$ cat config.mk
export PLATFORM = asap7
export DESIGN_NAME = mem_io_bridge_flat
export DESIGN_NICKNAME = d
export VERILOG_FILES = /design/src/rtl/mem_io_bridge_if.sv /design/src/rtl/mem_io_bridge.sv /design/src/flat_wrapper.sv
export SDC_FILE = /design/constraint.sdc
export NUM_CORES = 1
export LEC_CHECK = 0
export BUFFER_PORTS_ARGS = -buffer_cell BUFx2_ASAP7_75t_R
export CORE_UTILIZATION = 41
export CORNER = BC
export CTS_CLUSTER_DIAMETER = 50
export DETAILED_ROUTE_END_ITERATION = 16
export PLACE_DENSITY = 0.67
export SLEW_MARGIN = 30
export SYNTH_ARGS = -nofsm -noshare
export SYNTH_HDL_FRONTEND = slang
export SYNTH_SLANG_ARGS = --single-unit
$ cat constraint.sdc
# times in ps, capacitances in fF
create_clock -name clock -period 270 [get_ports clock]
set_input_delay 27 -clock clock [delete_from_list [all_inputs] [get_ports clock]]
set_output_delay 27 -clock clock [all_outputs]
set_load 10 [all_outputs]
$ cat src/rtl/mem_io_bridge_if.sv
// Bus bundle between the CPU load/store unit, the data memory and the IO channels
// of mem_io_bridge. The bridge side uses the slave modport; the environment uses master.
interface mem_io_bridge_if #(
  parameter int N_IO = 4,
  parameter int IO_W = 24
);
  // Handshake: req is sampled only while the bridge is idle (no back-pressure,
  // no queuing); ready pulses high for exactly one cycle when the access completes.
  logic                   req;
  logic                   rd;
  logic                   wr;
  logic [31:0]            addr;
  logic [31:0]            wdata;
  logic [31:0]            rdata;
  logic                   ready;
  logic [31:0]            dmem_addr;
  logic [31:0]            dmem_wdata;
  logic                   dmem_we;
  logic [31:0]            dmem_rdata;
  logic [N_IO-1:0]        io_cs;
  logic                   io_we;
  logic [N_IO*IO_W-1:0]   io_rdata;
  logic [N_IO*IO_W-1:0]   io_wdata;

  modport slave (
    input  req, rd, wr, addr, wdata, dmem_rdata, io_rdata,
    output rdata, ready, dmem_addr, dmem_wdata, dmem_we, io_cs, io_we, io_wdata
  );

  modport master (
    output req, rd, wr, addr, wdata, dmem_rdata, io_rdata,
    input  rdata, ready, dmem_addr, dmem_wdata, dmem_we, io_cs, io_we, io_wdata
  );
endinterface

$ cat src/rtl/mem_io_bridge.sv
// Routes CPU loads/stores either to data memory or to a 1 KiB window of IO channel
// registers. Optional error pulse output is enabled with `define MEMIO_ERR_EN.
module mem_io_bridge #(
  parameter int          N_IO    = 4,
  parameter int          IO_W    = 24,
  parameter logic [31:0] IO_BASE = 32'hFFFFFC00,
  parameter int          IO_WAIT = 2
) (
  input  logic             clock,
  input  logic             reset_n,
  mem_io_bridge_if.slave   bus,
  output logic [1:0]       dbg_state
`ifdef MEMIO_ERR_EN
  ,
  output logic             err
`endif
);

  typedef enum logic [1:0] {IDLE = 2'd0, MEM = 2'd1, IOW = 2'd2, DONE = 2'd3} state_t;

  localparam int         WAIT_CYC = (IO_WAIT < 1) ? 1 : IO_WAIT;
  localparam logic [3:0] CNT_INIT = 4'(WAIT_CYC - 1);
  localparam logic [4:0] N_IO_L   = 5'(N_IO);

  state_t                state_q, state_d;
  logic [31:0]           addr_q, addr_d;
  logic [31:0]           wdata_q, wdata_d;
  logic                  rd_q, rd_d;
  logic                  wr_q, wr_d;
  logic [3:0]            cnt_q, cnt_d;
  logic [31:0]           rdata_q, rdata_d;
  logic [N_IO*IO_W-1:0]  io_wdata_q, io_wdata_d;

  logic                  dmem_we_c;
  logic [N_IO-1:0]       io_cs_c;
  logic                  io_we_c;
  logic                  ready_c;
  logic [3:0]            ch;
  logic                  do_read;

  assign ch      = addr_q[5:2];
  // Write wins when both intents are set, so a read only happens with wr clear.
  assign do_read = rd_q & ~wr_q;

  always_comb begin
    state_d    = state_q;
    addr_d     = addr_q;
    wdata_d    = wdata_q;
    rd_d       = rd_q;
    wr_d       = wr_q;
    cnt_d      = cnt_q;
    rdata_d    = rdata_q;
    io_wdata_d = io_wdata_q;
    dmem_we_c  = 1'b0;
    io_cs_c    = '0;
    io_we_c    = 1'b0;
    ready_c    = 1'b0;

    case (state_q)
      IDLE: begin
        if (bus.req) begin
          addr_d  = bus.addr;
          wdata_d = bus.wdata;
          rd_d    = bus.rd;
          wr_d    = bus.wr;
          if (bus.addr[31:10] == IO_BASE[31:10]) begin
            state_d = IOW;
            cnt_d   = CNT_INIT;
          end else begin
            state_d = MEM;
          end
        end
      end
      MEM: begin
        dmem_we_c = wr_q;
        state_d   = DONE;
        if (do_read) rdata_d = bus.dmem_rdata;
      end
      IOW: begin
        io_we_c = wr_q;
        // Channels beyond N_IO never match, so they select nothing and read as zero.
        for (int k = 0; k < N_IO; k++) io_cs_c[k] = (ch == 4'(k));
        if (cnt_q == 4'd0) begin
          state_d = DONE;
          if (do_read) begin
            rdata_d = '0;
            for (int k = 0; k < N_IO; k++)
              if (ch == 4'(k)) rdata_d[IO_W-1:0] = bus.io_rdata[k*IO_W +: IO_W];
          end
          if (wr_q) begin
            for (int k = 0; k < N_IO; k++)
              if (ch == 4'(k)) io_wdata_d[k*IO_W +: IO_W] = wdata_q[IO_W-1:0];
          end
        end else begin
          cnt_d = cnt_q - 4'd1;
        end
      end
      DONE: begin
        ready_c = 1'b1;
        state_d = IDLE;
      end
      default: state_d = IDLE;
    endcase
  end

  always_ff @(posedge clock or negedge reset_n) begin
    if (!reset_n) begin
      state_q    <= IDLE;
      addr_q     <= '0;
      wdata_q    <= '0;
      rd_q       <= 1'b0;
      wr_q       <= 1'b0;
      cnt_q      <= '0;
      rdata_q    <= '0;
      io_wdata_q <= '0;
    end else begin
      state_q    <= state_d;
      addr_q     <= addr_d;
      wdata_q    <= wdata_d;
      rd_q       <= rd_d;
      wr_q       <= wr_d;
      cnt_q      <= cnt_d;
      rdata_q    <= rdata_d;
      io_wdata_q <= io_wdata_d;
    end
  end

  assign bus.rdata      = rdata_q;
  assign bus.ready      = ready_c;
  assign bus.dmem_addr  = addr_q;
  assign bus.dmem_wdata = wdata_q;
  assign bus.dmem_we    = dmem_we_c;
  assign bus.io_cs      = io_cs_c;
  assign bus.io_we      = io_we_c;
  assign bus.io_wdata   = io_wdata_q;
  assign dbg_state      = state_q;

`ifdef MEMIO_ERR_EN
  logic err_q, err_d;

  // Error cause is decided when the request is accepted and reported with ready.
  always_comb begin
    err_d = err_q;
    if (state_q == IDLE && bus.req)
      err_d = ((bus.addr[31:10] == IO_BASE[31:10]) && ({1'b0, bus.addr[5:2]} >= N_IO_L))
              || (bus.rd && bus.wr);
  end

  always_ff @(posedge clock or negedge reset_n) begin
    if (!reset_n) err_q <= 1'b0;
    else          err_q <= err_d;
  end

  assign err = ready_c & err_q;
`else
  logic unused_n_io_l;
  assign unused_n_io_l = ^N_IO_L;
`endif

endmodule

$ cat src/flat_wrapper.sv
// flat-port wrapper written by rule: the top's interface ports become plain ports
module mem_io_bridge_flat 
#(
  parameter int          N_IO    = 4,
  parameter int          IO_W    = 24,
  parameter logic [31:0] IO_BASE = 32'hFFFFFC00,
  parameter int          IO_WAIT = 2
)
  (clock, reset_n, dbg_state, bus_req, bus_rd, bus_wr, bus_addr, bus_wdata, bus_dmem_rdata, bus_io_rdata, bus_rdata, bus_ready, bus_dmem_addr, bus_dmem_wdata, bus_dmem_we, bus_io_cs, bus_io_we, bus_io_wdata);
  mem_io_bridge_if #(.N_IO(N_IO), .IO_W(IO_W)) bus_i ();
  input  logic clock;
  input  logic reset_n;
  output logic [1:0] dbg_state;
  input wire logic [$bits(bus_i.req)-1:0] bus_req;
  input wire logic [$bits(bus_i.rd)-1:0] bus_rd;
  input wire logic [$bits(bus_i.wr)-1:0] bus_wr;
  input wire logic [$bits(bus_i.addr)-1:0] bus_addr;
  input wire logic [$bits(bus_i.wdata)-1:0] bus_wdata;
  input wire logic [$bits(bus_i.dmem_rdata)-1:0] bus_dmem_rdata;
  input wire logic [$bits(bus_i.io_rdata)-1:0] bus_io_rdata;
  output wire logic [$bits(bus_i.rdata)-1:0] bus_rdata;
  output wire logic [$bits(bus_i.ready)-1:0] bus_ready;
  output wire logic [$bits(bus_i.dmem_addr)-1:0] bus_dmem_addr;
  output wire logic [$bits(bus_i.dmem_wdata)-1:0] bus_dmem_wdata;
  output wire logic [$bits(bus_i.dmem_we)-1:0] bus_dmem_we;
  output wire logic [$bits(bus_i.io_cs)-1:0] bus_io_cs;
  output wire logic [$bits(bus_i.io_we)-1:0] bus_io_we;
  output wire logic [$bits(bus_i.io_wdata)-1:0] bus_io_wdata;
  assign bus_i.req = bus_req;
  assign bus_i.rd = bus_rd;
  assign bus_i.wr = bus_wr;
  assign bus_i.addr = bus_addr;
  assign bus_i.wdata = bus_wdata;
  assign bus_i.dmem_rdata = bus_dmem_rdata;
  assign bus_i.io_rdata = bus_io_rdata;
  assign bus_rdata = bus_i.rdata;
  assign bus_ready = bus_i.ready;
  assign bus_dmem_addr = bus_i.dmem_addr;
  assign bus_dmem_wdata = bus_i.dmem_wdata;
  assign bus_dmem_we = bus_i.dmem_we;
  assign bus_io_cs = bus_i.io_cs;
  assign bus_io_we = bus_i.io_we;
  assign bus_io_wdata = bus_i.io_wdata;
  mem_io_bridge #(.N_IO(N_IO), .IO_W(IO_W), .IO_BASE(IO_BASE), .IO_WAIT(IO_WAIT)) u_core (.clock(clock), .reset_n(reset_n), .bus(bus_i), .dbg_state(dbg_state));
endmodule
==> results.txt, run 1 <==
The H-tree was split into 4 levels. The worst hold path belongs to the class in2reg. The max-slew violation total from the final report came out at 0. The data arrival time of the critical path is 236 ps. The XOR/XNOR share of the synthesized area came out at 0. The analysis attributes to cell leakage a power of between 100 and 150 nW. The effective utilization at floorplan came out at 0.416.

The total global routing track utilization came out at 0.115. The top fanout value on the critical path is 25. TritonCTS built the clock tree.

The run finished with clean final reports. The fraction of layout instances using a drive strength above 1 came out at 0.506. The final layout contains between 2000 and 2500 nets. The final period utilization came out at 0.973.

The total chip power came out at ~7.3 mW. The area of the core region is 341 sq um. The worst setup path is captured at a primary output.

about 400 I/O pins were placed. The maximum number of pins on one net before global-route repair came out at 52. The post-DP HPWL is 2.91 mm.

Of the total synthesized cell area, the portion taken by AND, OR, NAND and NOR gates is 0.128. The tree built by TritonCTS fans out to 200 sinks. The number of library cell types mapped by synthesis came out at 31. The wire length of the first global-routing pass is 6.24 mm. The critical path goes through INVx2 -> AND4x1 -> BUFx6f -> AND2x2 -> BUFx2.

The type of the worst setup path is reg2out. After synthesis, the largest family of logic cells by area is compound AO/OA/AOI/OAI gates. In this run the critical register-to-register path is launched from u_core.dbg_state[0].

The pre-antenna-repair detailed-routing pass consisted of 4 iterations. Power spread over the standard cell area amounts to 34700 mW/mm^2. The total via count after detailed routing is around 13000.

The clock-pin slew reported for the worst setup and hold paths after clock tree synthesis is around 15 ps. The floorplan step defined a die boundary enclosing approximately 420 sq um. The final sum of negative setup slack is 0 ps.

The routed wire length per instance is 1.99 microns. For this run, the top clock speed supported by timing is between 3000 and 4000 MHz. The number of inserted diodes is 0.

The worst register-to-register path has a setup slack of 28 ps. The total number of placement rows came out at just under 70. The number of flip-flops and latches in the synthesized netlist is 200. After detailed routing, the number of vias per cell comes to ~6.3. The count of antenna-violating nets left after detailed routing came out at 0.

The largest buffer count on any clock path is 2. The total CTS buffers came out at 17. The startpoint type of the worst setup path is a register. The clock skew came out at around 5 ps. The clock latency of the later-clocked register in the worst-skew pair came out at 64 ps. The biggest cell delay along the critical path is 52 ps. The worst hold path cell count came out at 5. The floorplan die height came out at about 21 microns.

The maximum VDD drop came out at slightly below 9 mV. For this run, design rule violations remaining after detail routing come to 0. Global routing finished with a remaining overflow of 0. The worst path required time came out at ~240 ps. Setup repair after global routing left no endpoint under its margin. The floorplan die width is 20.6 microns. The fraction of the yosys area taken by sequential cells is 0.534. From synthesis to final layout, the design area changed by 48.5%. The DRC marker count from the first detailed-route iteration is around 310. Counting every instance in the synthesized netlist gives between 900 and 1000. The number of warnings reported in the yosys synthesis log is 1. The path with the worst hold slack has its endpoint at u_core.dbg_state[0].

In this run the tool buffered the top-level ports with 397 buffer cells. The worst relative slew slack is 0.503. The synthesized area per cell is 0.144 sq um.

The hold violation total from the final report came out at 0. The overall routed net length is 4.07 mm. The standard cell with the maximum stage delay on the critical path is DFFASRHQNx1. The via count of the first global-routing pass was 12092.

The logic depth of the worst register-to-register path is 7. The post-synthesis adder-cell area fraction is 0. After synthesis the cells add up to ~140 sq um. The synthesized-area fraction occupied by ao, oa, aoi and oai cells came out at 0.236. The transition time of the tightest slew-check pin came out at 159 ps. The worst-case hold slack came out at roughly 7.4 ps. The final estimated routing congestion in global placement is 0.573. The minimum period implied by the final worst setup slack is between 200 and 300 ps. The worst register-to-register path ends at u_core.bus.rdata[21]. Setup violations remaining at the end of the flow were counted as 0. The startpoint identified for the worst hold timing path is bus_req.

Across the run, the number of max-cap violations was 0. The tree is rooted in a BUFx4.
kinds of logic (layout without fill, tap and decap cells):
group	Yosys count	count (layout)
flops	200	200
compound gates	325	325
simple gates	199	199
other cells	1	200
buf+inv	264	982
cells in the final DEF, fill, tap and decap left out, types with 3 or more instances in the layout:
cell | synthesis | layout
TIEHIx1 | 1 | 200
NOR2x1 | 68 | 68
BUFx10 | 0 | 16
AO22x2 | 20 | 20
INVx4 | 1 | 5
AND4x1 | 8 | 8
NAND2x1 | 76 | 76
AND3x1 | 10 | 9
BUFx2 | 36 | 718
AO221x1 | 25 | 25
BUFx4f | 3 | 3
BUFx6f | 8 | 8
OA21x2 | 124 | 124
DFFASRHQNx1 | 200 | 200
INVx1 | 197 | 197
AO21x1 | 140 | 140
AO22x1 | 12 | 12
BUFx3 | 17 | 21
AND2x2 | 27 | 27
INVx5 | 0 | 4
state kept, by name, indices dropped and copies added, names as in the netlist:
register	cells
u_core.bus.io_wdata	96
u_core.bus.dmem_wdata	32
u_core.cnt_q	4
u_core.bus.dmem_addr	32
u_core.rd_q	1
u_core.dbg_state	2
u_core.wr_q	1
u_core.bus.rdata	32
layout make-up:
cell class                 instances  area, sq um
inverter                         200         8.82
fill                            1774          130
clock buffer                      20         3.91
tie                              200         8.75
timing repair buffer             750         55.7
tap                              136         3.97
clock inverter                    12         2.10
multi-input combinational        524         51.8
sequential                       200         75.8
per-stage QoR:
step           worst slack [ps]  instance area [sq um]  instances  utilization
6_report                   7.22                    211       2042        0.618
5_1_grt                    2.22                    211       2042        0.618
4_1_cts                    1.25                    210       2034        0.616
3_5_place_dp               38.5                    181       1680        0.529
3_3_place_gp               42.5                    181       1680        0.529
2_1_floorplan              57.9                    151       1188            -
report_power, final:
group	switching (mW)	total [mW]	internal (mW)
logic	2.78	4.48	1.70
registers	0.337	1.94	1.61
clock network	0.458	0.897	0.440
total	3.57	7.32	3.75
worst max-delay path by stage:
stage | startpoint | cells past startpoint | to | slack (ps)
floorplan | u_core.bus.dmem_addr[3] | 7 | u_core.bus.io_wdata[51] | 58
global placement | u_core.dbg_state[1] | 5 | u_core.bus.io_wdata[66] | 43
detailed placement | u_core.dbg_state[1] | 5 | u_core.bus.io_wdata[88] | 38
CTS | u_core.bus.dmem_addr[5] | 4 | bus_io_cs[0] | 1
global route | u_core.bus.dmem_addr[3] | 5 | bus_io_cs[3] | 2
finish | u_core.bus.dmem_addr[2] | 5 | bus_io_cs[1] | 7
metal layers:
metal	wire length, microns	part of all wire	global-route usage
M4	537	0.13	0.0460
M5	272	0.067	0.0506
M7	6	0.0015	0.00145
M3	1880	0.46	0.220
M2	1370	0.34	0.250
M6	0	0	0
worst max-delay path, delay by kind of cell, from the launching register on:
kind,cells,cell delay [ps]
AND/OR/NAND/NOR,2,52
flip-flops,1,52
buffers and inverters,3,60
what timing repair did:
action                                 in CTS  in global routing
hold buffers                              321                  1
setup buffers                               1                  7
gates resized for setup                     2                  5
endpoints found under the hold margin     144                  1
setup endpoints to repair                   2                  4
cells in the mapped netlist, drive strengths merged:
library cell | n | area share
NAND3 | 1 | 0.0011
INV | 200 | 0.062
AO21 | 140 | 0.086
AND2 | 27 | 0.017
AO221 | 25 | 0.026
OA22 | 1 | 0.0010
AND5 | 3 | 0.0037
AOI21 | 1 | 0.00082
OAI22 | 1 | 0.0010
OA21 | 124 | 0.089
OA211 | 1 | 0.00082
AO22 | 32 | 0.032
TIEHI | 1 | 0.00031
BUF | 64 | 0.040
DFFASRHQN | 200 | 0.53
NOR3 | 1 | 0.0011
NOR2 | 70 | 0.044
AND4 | 8 | 0.0058
OR4 | 1 | 0.00072
OR2 | 1 | 0.00062
NAND2 | 77 | 0.048
AND3 | 10 | 0.0062
(Power assumes the default switching activity.)
==> run 2: changes to the inputs <==
--- a/config.mk
+++ b/config.mk
@@ -6,11 +6,13 @@
 export NUM_CORES = 1
 export LEC_CHECK = 0
 export BUFFER_PORTS_ARGS = -buffer_cell BUFx2_ASAP7_75t_R
-export CORE_UTILIZATION = 41
+export CELL_PAD_IN_SITES_DETAIL_PLACEMENT = 0
+export CELL_PAD_IN_SITES_GLOBAL_PLACEMENT = 1
+export CORE_UTILIZATION = 40
 export CORNER = BC
 export CTS_CLUSTER_DIAMETER = 50
 export DETAILED_ROUTE_END_ITERATION = 16
-export PLACE_DENSITY = 0.67
+export PLACE_DENSITY = 0.82
 export SLEW_MARGIN = 30
 export SYNTH_ARGS = -nofsm -noshare
 export SYNTH_HDL_FRONTEND = slang
==> run 2 against run 1 <==
Combinational power about the same. Global-route usage down 0.49 points. Wire length fell by 2.2%. Via count shrank 1.6%. Setup slack better by 0.33 ps. Flip-flop and latch count stayed put. Fmax grew 0.13%. Clock skew is 0.32 ps higher. Non-clock buffer count fell by 7. Critical path type unchanged. Largest cell class unchanged. Largest power group unchanged.
==> results.txt, run 2 (synthesis results as in run 1) <==
The global routing M3 resource utilization is 0.208 (-0.0119). The internal power contribution came out at 3.74 mW (-0.28%). The total chip power is 7.27 mW (-0.65%). The clock skew was 5.33 ps (+0.322 ps). The number of nets in the layout was 2083 (-0.33%). The detail-routed via count per cell is 6.26 (-1.3%). The max-slew violation total from the final report is 0 (unchanged). The number of clock sinks seen by CTS came out at 200 (unchanged). The register share of total power came out at 0.265 (about the same).

The library cell used most frequently in the layout, excluding fill and tap cells, is BUFx2. The via count of the first global-routing pass came out at 11985 (-0.88%). The setup path with the least slack is of type reg2out. The hold violation total from the final report is 0 (unchanged). The data arrival time of the critical path was 235 ps (about the same).

The DRC violations left came out at 0 (unchanged). The count of buffers from port buffering is 397 (unchanged). The number of flip-flops under the largest register name came out at 96 (unchanged). The worst-case hold slack came to 4.37 ps (-3.04 ps). In the layout the commonest cells are BUFx2 (714), DFFASRHQNx1 (200), TIEHIx1 (200). The total via count after detailed routing is 12749 (-1.6%).

The floorplan die height is 20.8 microns (+1.1%). The power density over the cells is 34700 mW/mm^2 (-0.18%). The worst relative slew slack came out at 0.523 (+0.0204). The startpoint type of the worst setup path is a register. The total number of placement rows came out at 69 (+1.5%). The power spent charging and discharging nets came out at 3.54 mW (-1.0%). The M2 usage in global routing was 0.247 (-0.00317).

The total global routing track utilization came out at 0.110 (-0.00487). The final period utilization came out at 0.972 (-0.00121). The total congestion overflow after global routing is 0 (unchanged). The wire length of the first global-routing pass is 6.09 mm (-2.4%). The clock power share is 0.118 (-0.005). The path class of the tightest hold or removal check is in2reg. Setup repair after global routing left no endpoint under its margin. The die footprint is 434 sq um (+2.3%).

The worst setup slack after layout came out at 7.55 ps (+0.328 ps). The clock-pin slew reported for the worst setup and hold paths after clock tree synthesis is 17 ps (+2 ps). The worst path required time is 243 ps (about the same).

The transition time of the tightest slew-check pin is 153 ps (-6.52 ps). The routed wire length per instance is 1.96 microns (-1.9%). The signal on the critical path passes through INVx2 -> AND3x1 -> BUFx4f -> AND3x1 -> BUFx2. The maximum number of pins on one net before global-route repair came out at 65 (+25%). The M4 global-route usage came out at 0.0409 (-0.00507).

The final sum of negative setup slack is 0 ps (unchanged). The count of antenna-violating nets left after detailed routing was 0 (unchanged). The run finished with clean final reports. The biggest cell delay along the critical path is 52 ps (about the same). The effective utilization at floorplan came out at 0.406 (-0.0108). The top fanout value on the critical path came out at 26 (+4.0%). The net switching fraction of the power is 0.486 (-0.00191). The H-tree level count came out at 4 (unchanged). The max-cap violation count is 0 (unchanged). The post-DP HPWL is 2.94 mm (+0.78%).

The fraction of layout instances using a drive strength above 1 is 0.504 (-0.00156). The area growth from synthesis to layout is 47.8%. The clock latency of the later-clocked register in the worst-skew pair is 65 ps (about the same). The number of inserted diodes is 0 (unchanged).

The total I/O pin count is 398 (unchanged). The maximum VDD drop came out at 7.83 mV (-9.8%). The top achievable clock speed came out at 3810 MHz (+0.13%).

The cell sitting at the root of the clock tree is a BUFx4. The reg2reg setup slack is 27 ps (about the same). The leakage component of the power is 103 nW (-0.31%). The total CTS buffers was 17 (unchanged). The logic gate share of total power came out at 0.616 (+0.004). The final-layout fill cell count is 1925 (+8.5%). The largest buffer count on any clock path came to 2 (unchanged). The floorplan die width is 20.8 microns (+1.1%). The setup slack at placement is 40.7 ps (+2.28 ps). The number of standard cells in the layout, taps in and fillers out is 2036 (-0.29%). The overall routed net length came out at 3.99 mm (-2.2%).

The endpoint class of the critical path is a primary output. The count of endpoints failing setup in the final report came to 0 (unchanged). The final estimated routing congestion in global placement is 0.609 (+6.2%). The DRC marker count from the first detailed-route iteration came out at 282 (-9.6%). The global routing stage identified its most utilized layer as M2. The most common cell type on the critical path is AND3x1. The area of the core region is 350 sq um (+2.7%).

The minimum period implied by the final worst setup slack is 262 ps (-0.328 ps). The post-placement cell count came out at 1682 (+0.12%). The total iterations of the first detailed-routing run came out at 4 (unchanged).

The standard cell with the maximum stage delay on the critical path is DFFASRHQNx1. TritonCTS built the clock tree.
[run 2: power by group through the flow]
stage	Clock, mW	Combinational [mW]	Sequential [mW]
detailed placement	0	3.99	1.97
floorplan	0	3.26	1.90
global placement	0	3.98	1.96
CTS	0.873	4.42	1.95
global route	0.902	4.62	1.96
finish	0.862	4.48	1.93
[run 2: cell type report]
| class | instances | area [sq um] | share of cell area |
|---|---|---|---|
| flip-flops and latches | 200 | 75.8 | 0.361 |
| repair buffers | 743 | 55.3 | 0.264 |
| multi-input cells | 524 | 51.8 | 0.247 |
| inverters | 200 | 8.82 | 0.0420 |
| tie cells | 200 | 8.75 | 0.0417 |
| well taps | 138 | 4.02 | 0.0192 |
| clock buffers | 20 | 3.85 | 0.0183 |
| clock inverters | 11 | 1.50 | 0.00715 |
[run 2: repair_timing]
| action | in CTS | in global routing |
|---|---|---|
| gates resized for setup | 1 | 2 |
| endpoints found under the setup margin | 1 | 4 |
| hold buffers | 313 | 4 |
| hold endpoints to repair | 204 | 9 |
| setup buffers | 0 | 6 |
[run 2: metrics by stage]
stage / instance area, sq um / util
floorplan: 151 / -
global placement: 181 / 0.516
detailed placement: 181 / 0.516
CTS: 209 / 0.597
global route: 210 / 0.600
finish: 210 / 0.600
[run 2: metal layers]
layer  vias up  routed length [microns]
M1        4755                        -
M7           -                        0
M2        6723                     1380
M4         277                      511
M5           0                      287
M6           0                        0
M3         994                     1810
[run 2: critical path, delay by kind of cell, from the launching register on]
family	cells	cell delay [ps]
flops	1	52
simple gates	2	46
buf+inv	3	61
[run 2: path summary, 6_finish.rpt]
check	depth (start not counted)	end	start
worst max-delay path	5	bus_io_cs[3]	u_core.bus.dmem_addr[3]
worst min-delay path	4	u_core.bus.rdata[14]	bus_io_rdata[38]
worst max register to register	7	u_core.bus.rdata[18]	u_core.dbg_state[0]
worst min register to register	2	u_core.bus.io_wdata[29]	u_core.bus.io_wdata[29]
max in group asynchronous	5	u_core.bus.io_wdata[78]	reset_n
min in group asynchronous	4	u_core.bus.dmem_wdata[29]	reset_n
==> run 3: changes to the inputs <==
==> constraint.sdc (replaced) <==
# times in ps, capacitances in fF
create_clock -name clock -period 270 [get_ports clock]
set_input_delay 0 -clock clock [delete_from_list [all_inputs] [get_ports clock]]
set_output_delay 0 -clock clock [all_outputs]
set_load 10 [all_outputs]
==> run 3 against run 2 <==
Worst hold slack worse by 2.9 ps. Utilization is 5.3 points higher. Clock-buffer cell count unchanged. Fmax decreased by 0.80%. Critical path type is now reg2reg. Critical endpoint is now u_core.bus.rdata[15].
==> results.txt, run 3 (synthesis results as in run 1) <==
The power spent charging and discharging nets is 3.64 mW (+3.1%). The number of standard cells in the layout, taps in and fillers out came out at 2277 (+12%). The final period utilization came out at 0.980 (+0.00782). The number of clock sinks seen by CTS is 200 (unchanged). The total chip power came out at 7.57 mW (+4.0%). The post-DP HPWL was 2.88 mm (-1.8%). By startpoint and endpoint, the worst setup path is classified as reg2reg. The final standard cell utilization of the core is 0.653 (+0.0534). The wire length of the first global-routing pass is 6.09 mm (about the same). The floorplan die width came out at 20.8 microns (unchanged). The hold violation total from the final report is 0 (unchanged).

The top achievable clock speed was 3780 MHz (-0.80%). The final-layout fill cell count is 1746 (-9.3%). The area growth from synthesis to layout came out at 61.0%. The worst relative slew slack came out at 0.428 (-0.0959).

The top fanout value on the critical path is 24 (-7.7%). The register share of total power came to 0.256 (-0.009). The max-cap violation count came to 0 (unchanged). The count of antenna-violating nets left after detailed routing came to 0 (unchanged). The area occupied by multi-input gates is 51.8 sq um (about the same). The minimum period implied by the final worst setup slack came to 265 ps (+2.11 ps). The amount of wire on M3 after detailed routing is 2.18 mm (+20%).

STA classifies the critical path endpoint as a register. The area of the core region is 350 sq um (unchanged). The number of nets in the layout came out at 2323 (+12%). The net switching fraction of the power was 0.482 (-0.00452).

The worst setup path is launched from a register. The max-slew violation total from the final report came out at 0 (unchanged). The routed wire length per instance came out at 1.97 microns (+0.90%). The DRC violations left is 0 (unchanged). The data arrival time of the critical path came out at 314 ps (+78 ps). The transition time of the tightest slew-check pin came out at 183 ps (+30.7 ps). The sequential cell area came to 75.8 sq um (unchanged). The detail-routed via count per cell came out at 6.12 (-2.3%). The library cells used most frequently in the layout, excluding fill and tap cells, are BUFx2 (960), DFFASRHQNx1 (200), TIEHIx1 (200). The total CTS buffers is 17 (unchanged). The clock-pin slew reported for the worst setup and hold paths after clock tree synthesis is 15 ps (about the same). The count of endpoints failing setup in the final report is 0 (unchanged). The clock latency of the later-clocked register in the worst-skew pair came out at 66 ps (about the same). The effective utilization at floorplan is 0.406 (unchanged).

The count of buffers from port buffering is 397 (unchanged). The worst setup slack after layout came out at 5.44 ps (-2.11 ps). The leakage component of the power came out at 115 nW (+12%). The library cell used most frequently in the layout, excluding fill and tap cells, is BUFx2. CTS placed an instance of BUFx4 at the clock tree root. The maximum VDD drop came out at 8.10 mV (+3.4%). The clock tree from TritonCTS is built. The setup slack at placement is 48.5 ps (+7.75 ps). The clock skew came to 5.39 ps (+0.0617 ps).

The total congestion overflow after global routing is 0 (unchanged). The overall routed net length came to 4.50 mm (+13%). The power density over the cells is 33100 mW/mm^2 (-4.5%).

The DRC marker count from the first detailed-route iteration came out at 348 (+23%). The fraction of layout instances using a drive strength above 1 was 0.560 (+0.0554). The total iterations of the first detailed-routing run is 4 (unchanged). The internal power contribution is 3.92 mW (+4.9%). The worst hold path belongs to the class in2reg.

The flow ran to the end, and the final reports show no timing, DRC or antenna violations. The clock power share is 0.120 (+0.002). The number of flip-flops under the largest register name is 96 (unchanged).

The H-tree level count was 4 (unchanged). The die footprint is 434 sq um (unchanged). The floorplan die height came out at 20.8 microns (unchanged). The number of inserted diodes came out at 0 (unchanged). The final estimated routing congestion in global placement is 0.593 (-2.6%). The total I/O pin count came out at 398 (unchanged). The total number of placement rows came out at 69 (unchanged). The via count of the first global-routing pass is 11755 (-1.9%). The routed wire length on M4 came to 549 microns (+7.4%). The maximum number of pins on one net before global-route repair came out at 78 (+20%). The total via count after detailed routing is 13934 (+9.3%). The worst path required time is 319 ps (+76 ps).

The largest buffer count on any clock path is 2 (unchanged). The post-placement cell count came to 1680 (-0.12%). The logic gate share of total power is 0.624 (+0.008). The wire length the detailed router placed on M2 was 1.46 mm (+5.8%). The total global routing track utilization came to 0.111 (+0.000598).
## run 3: layout make-up
cell class / count / area share
Inverter: 200 / 0.0386
Clock inverter: 12 / 0.0101
Tap cell: 138 / 0.0176
Timing Repair Buffer: 983 / 0.320
Multi-Input combinational cell: 524 / 0.227
Clock buffer: 20 / 0.0175
Tie cell: 200 / 0.0383
Sequential cell: 200 / 0.332
## run 3: path summary, 6_finish.rpt
check                                        startpoint                 endpoint  slack [ps]  cells past startpoint
worst min-delay path                   bus_io_rdata[13]     u_core.bus.rdata[13]           1                      6
max in group asynchronous                       reset_n  u_core.bus.dmem_addr[6]         195                      6
worst max-delay path                u_core.dbg_state[0]     u_core.bus.rdata[15]           5                      8
worst max register to register      u_core.dbg_state[0]     u_core.bus.rdata[15]           5                      8
min in group asynchronous                       reset_n  u_core.bus.io_wdata[73]           7                      6
worst min register to register  u_core.bus.io_wdata[29]  u_core.bus.io_wdata[29]          48                      2
## run 3: critical path, cell delays in order (launching register included)
cell,delay [ps]
DFFASRHQNx1,71
AND2x2,28
OR4x1,34
NOR2x2,34
OA21x2,24
BUFx2,13
AO22x2,15
BUFx2,13
BUFx2,12
## run 3: per-stage QoR
stage	TNS, ps	hold WS (ps)	cell area, sq um
6_report	0	1.47	229
5_1_grt	-1.13	0.586	229
4_1_cts	0	-29.3	212
3_5_place_dp	0	13.9	181
3_3_place_gp	0	13.6	181
2_1_floorplan	0	-16.9	151
## run 3: power by group through the flow
| stage | registers (mW) | clock network (mW) | logic (mW) |
|---|---|---|---|
| 4_1_cts | 1.94 | 0.915 | 4.52 |
| 3_5_place_dp | 1.96 | 0 | 3.99 |
| 5_1_grt | 1.96 | 0.946 | 4.86 |
| 3_3_place_gp | 1.96 | 0 | 3.97 |
| 6_report | 1.94 | 0.905 | 4.72 |
| 2_1_floorplan | 1.90 | 0 | 3.26 |
## run 3: layer usage
metal,track usage,share of wire
M3,0.213,0.49
M7,0,0
M2,0.247,0.32
M5,0.0434,0.068
M4,0.0430,0.12
M6,0,0.00022
## run 3: timing repair
item / in CTS / in global routing
hold endpoints to repair: 155 / 94
setup buffers: 0 / 1
pin swaps: 0 / 0
setup endpoints to repair: 1 / 3
hold buffers: 343 / 221
gates resized for setup: 1 / 3
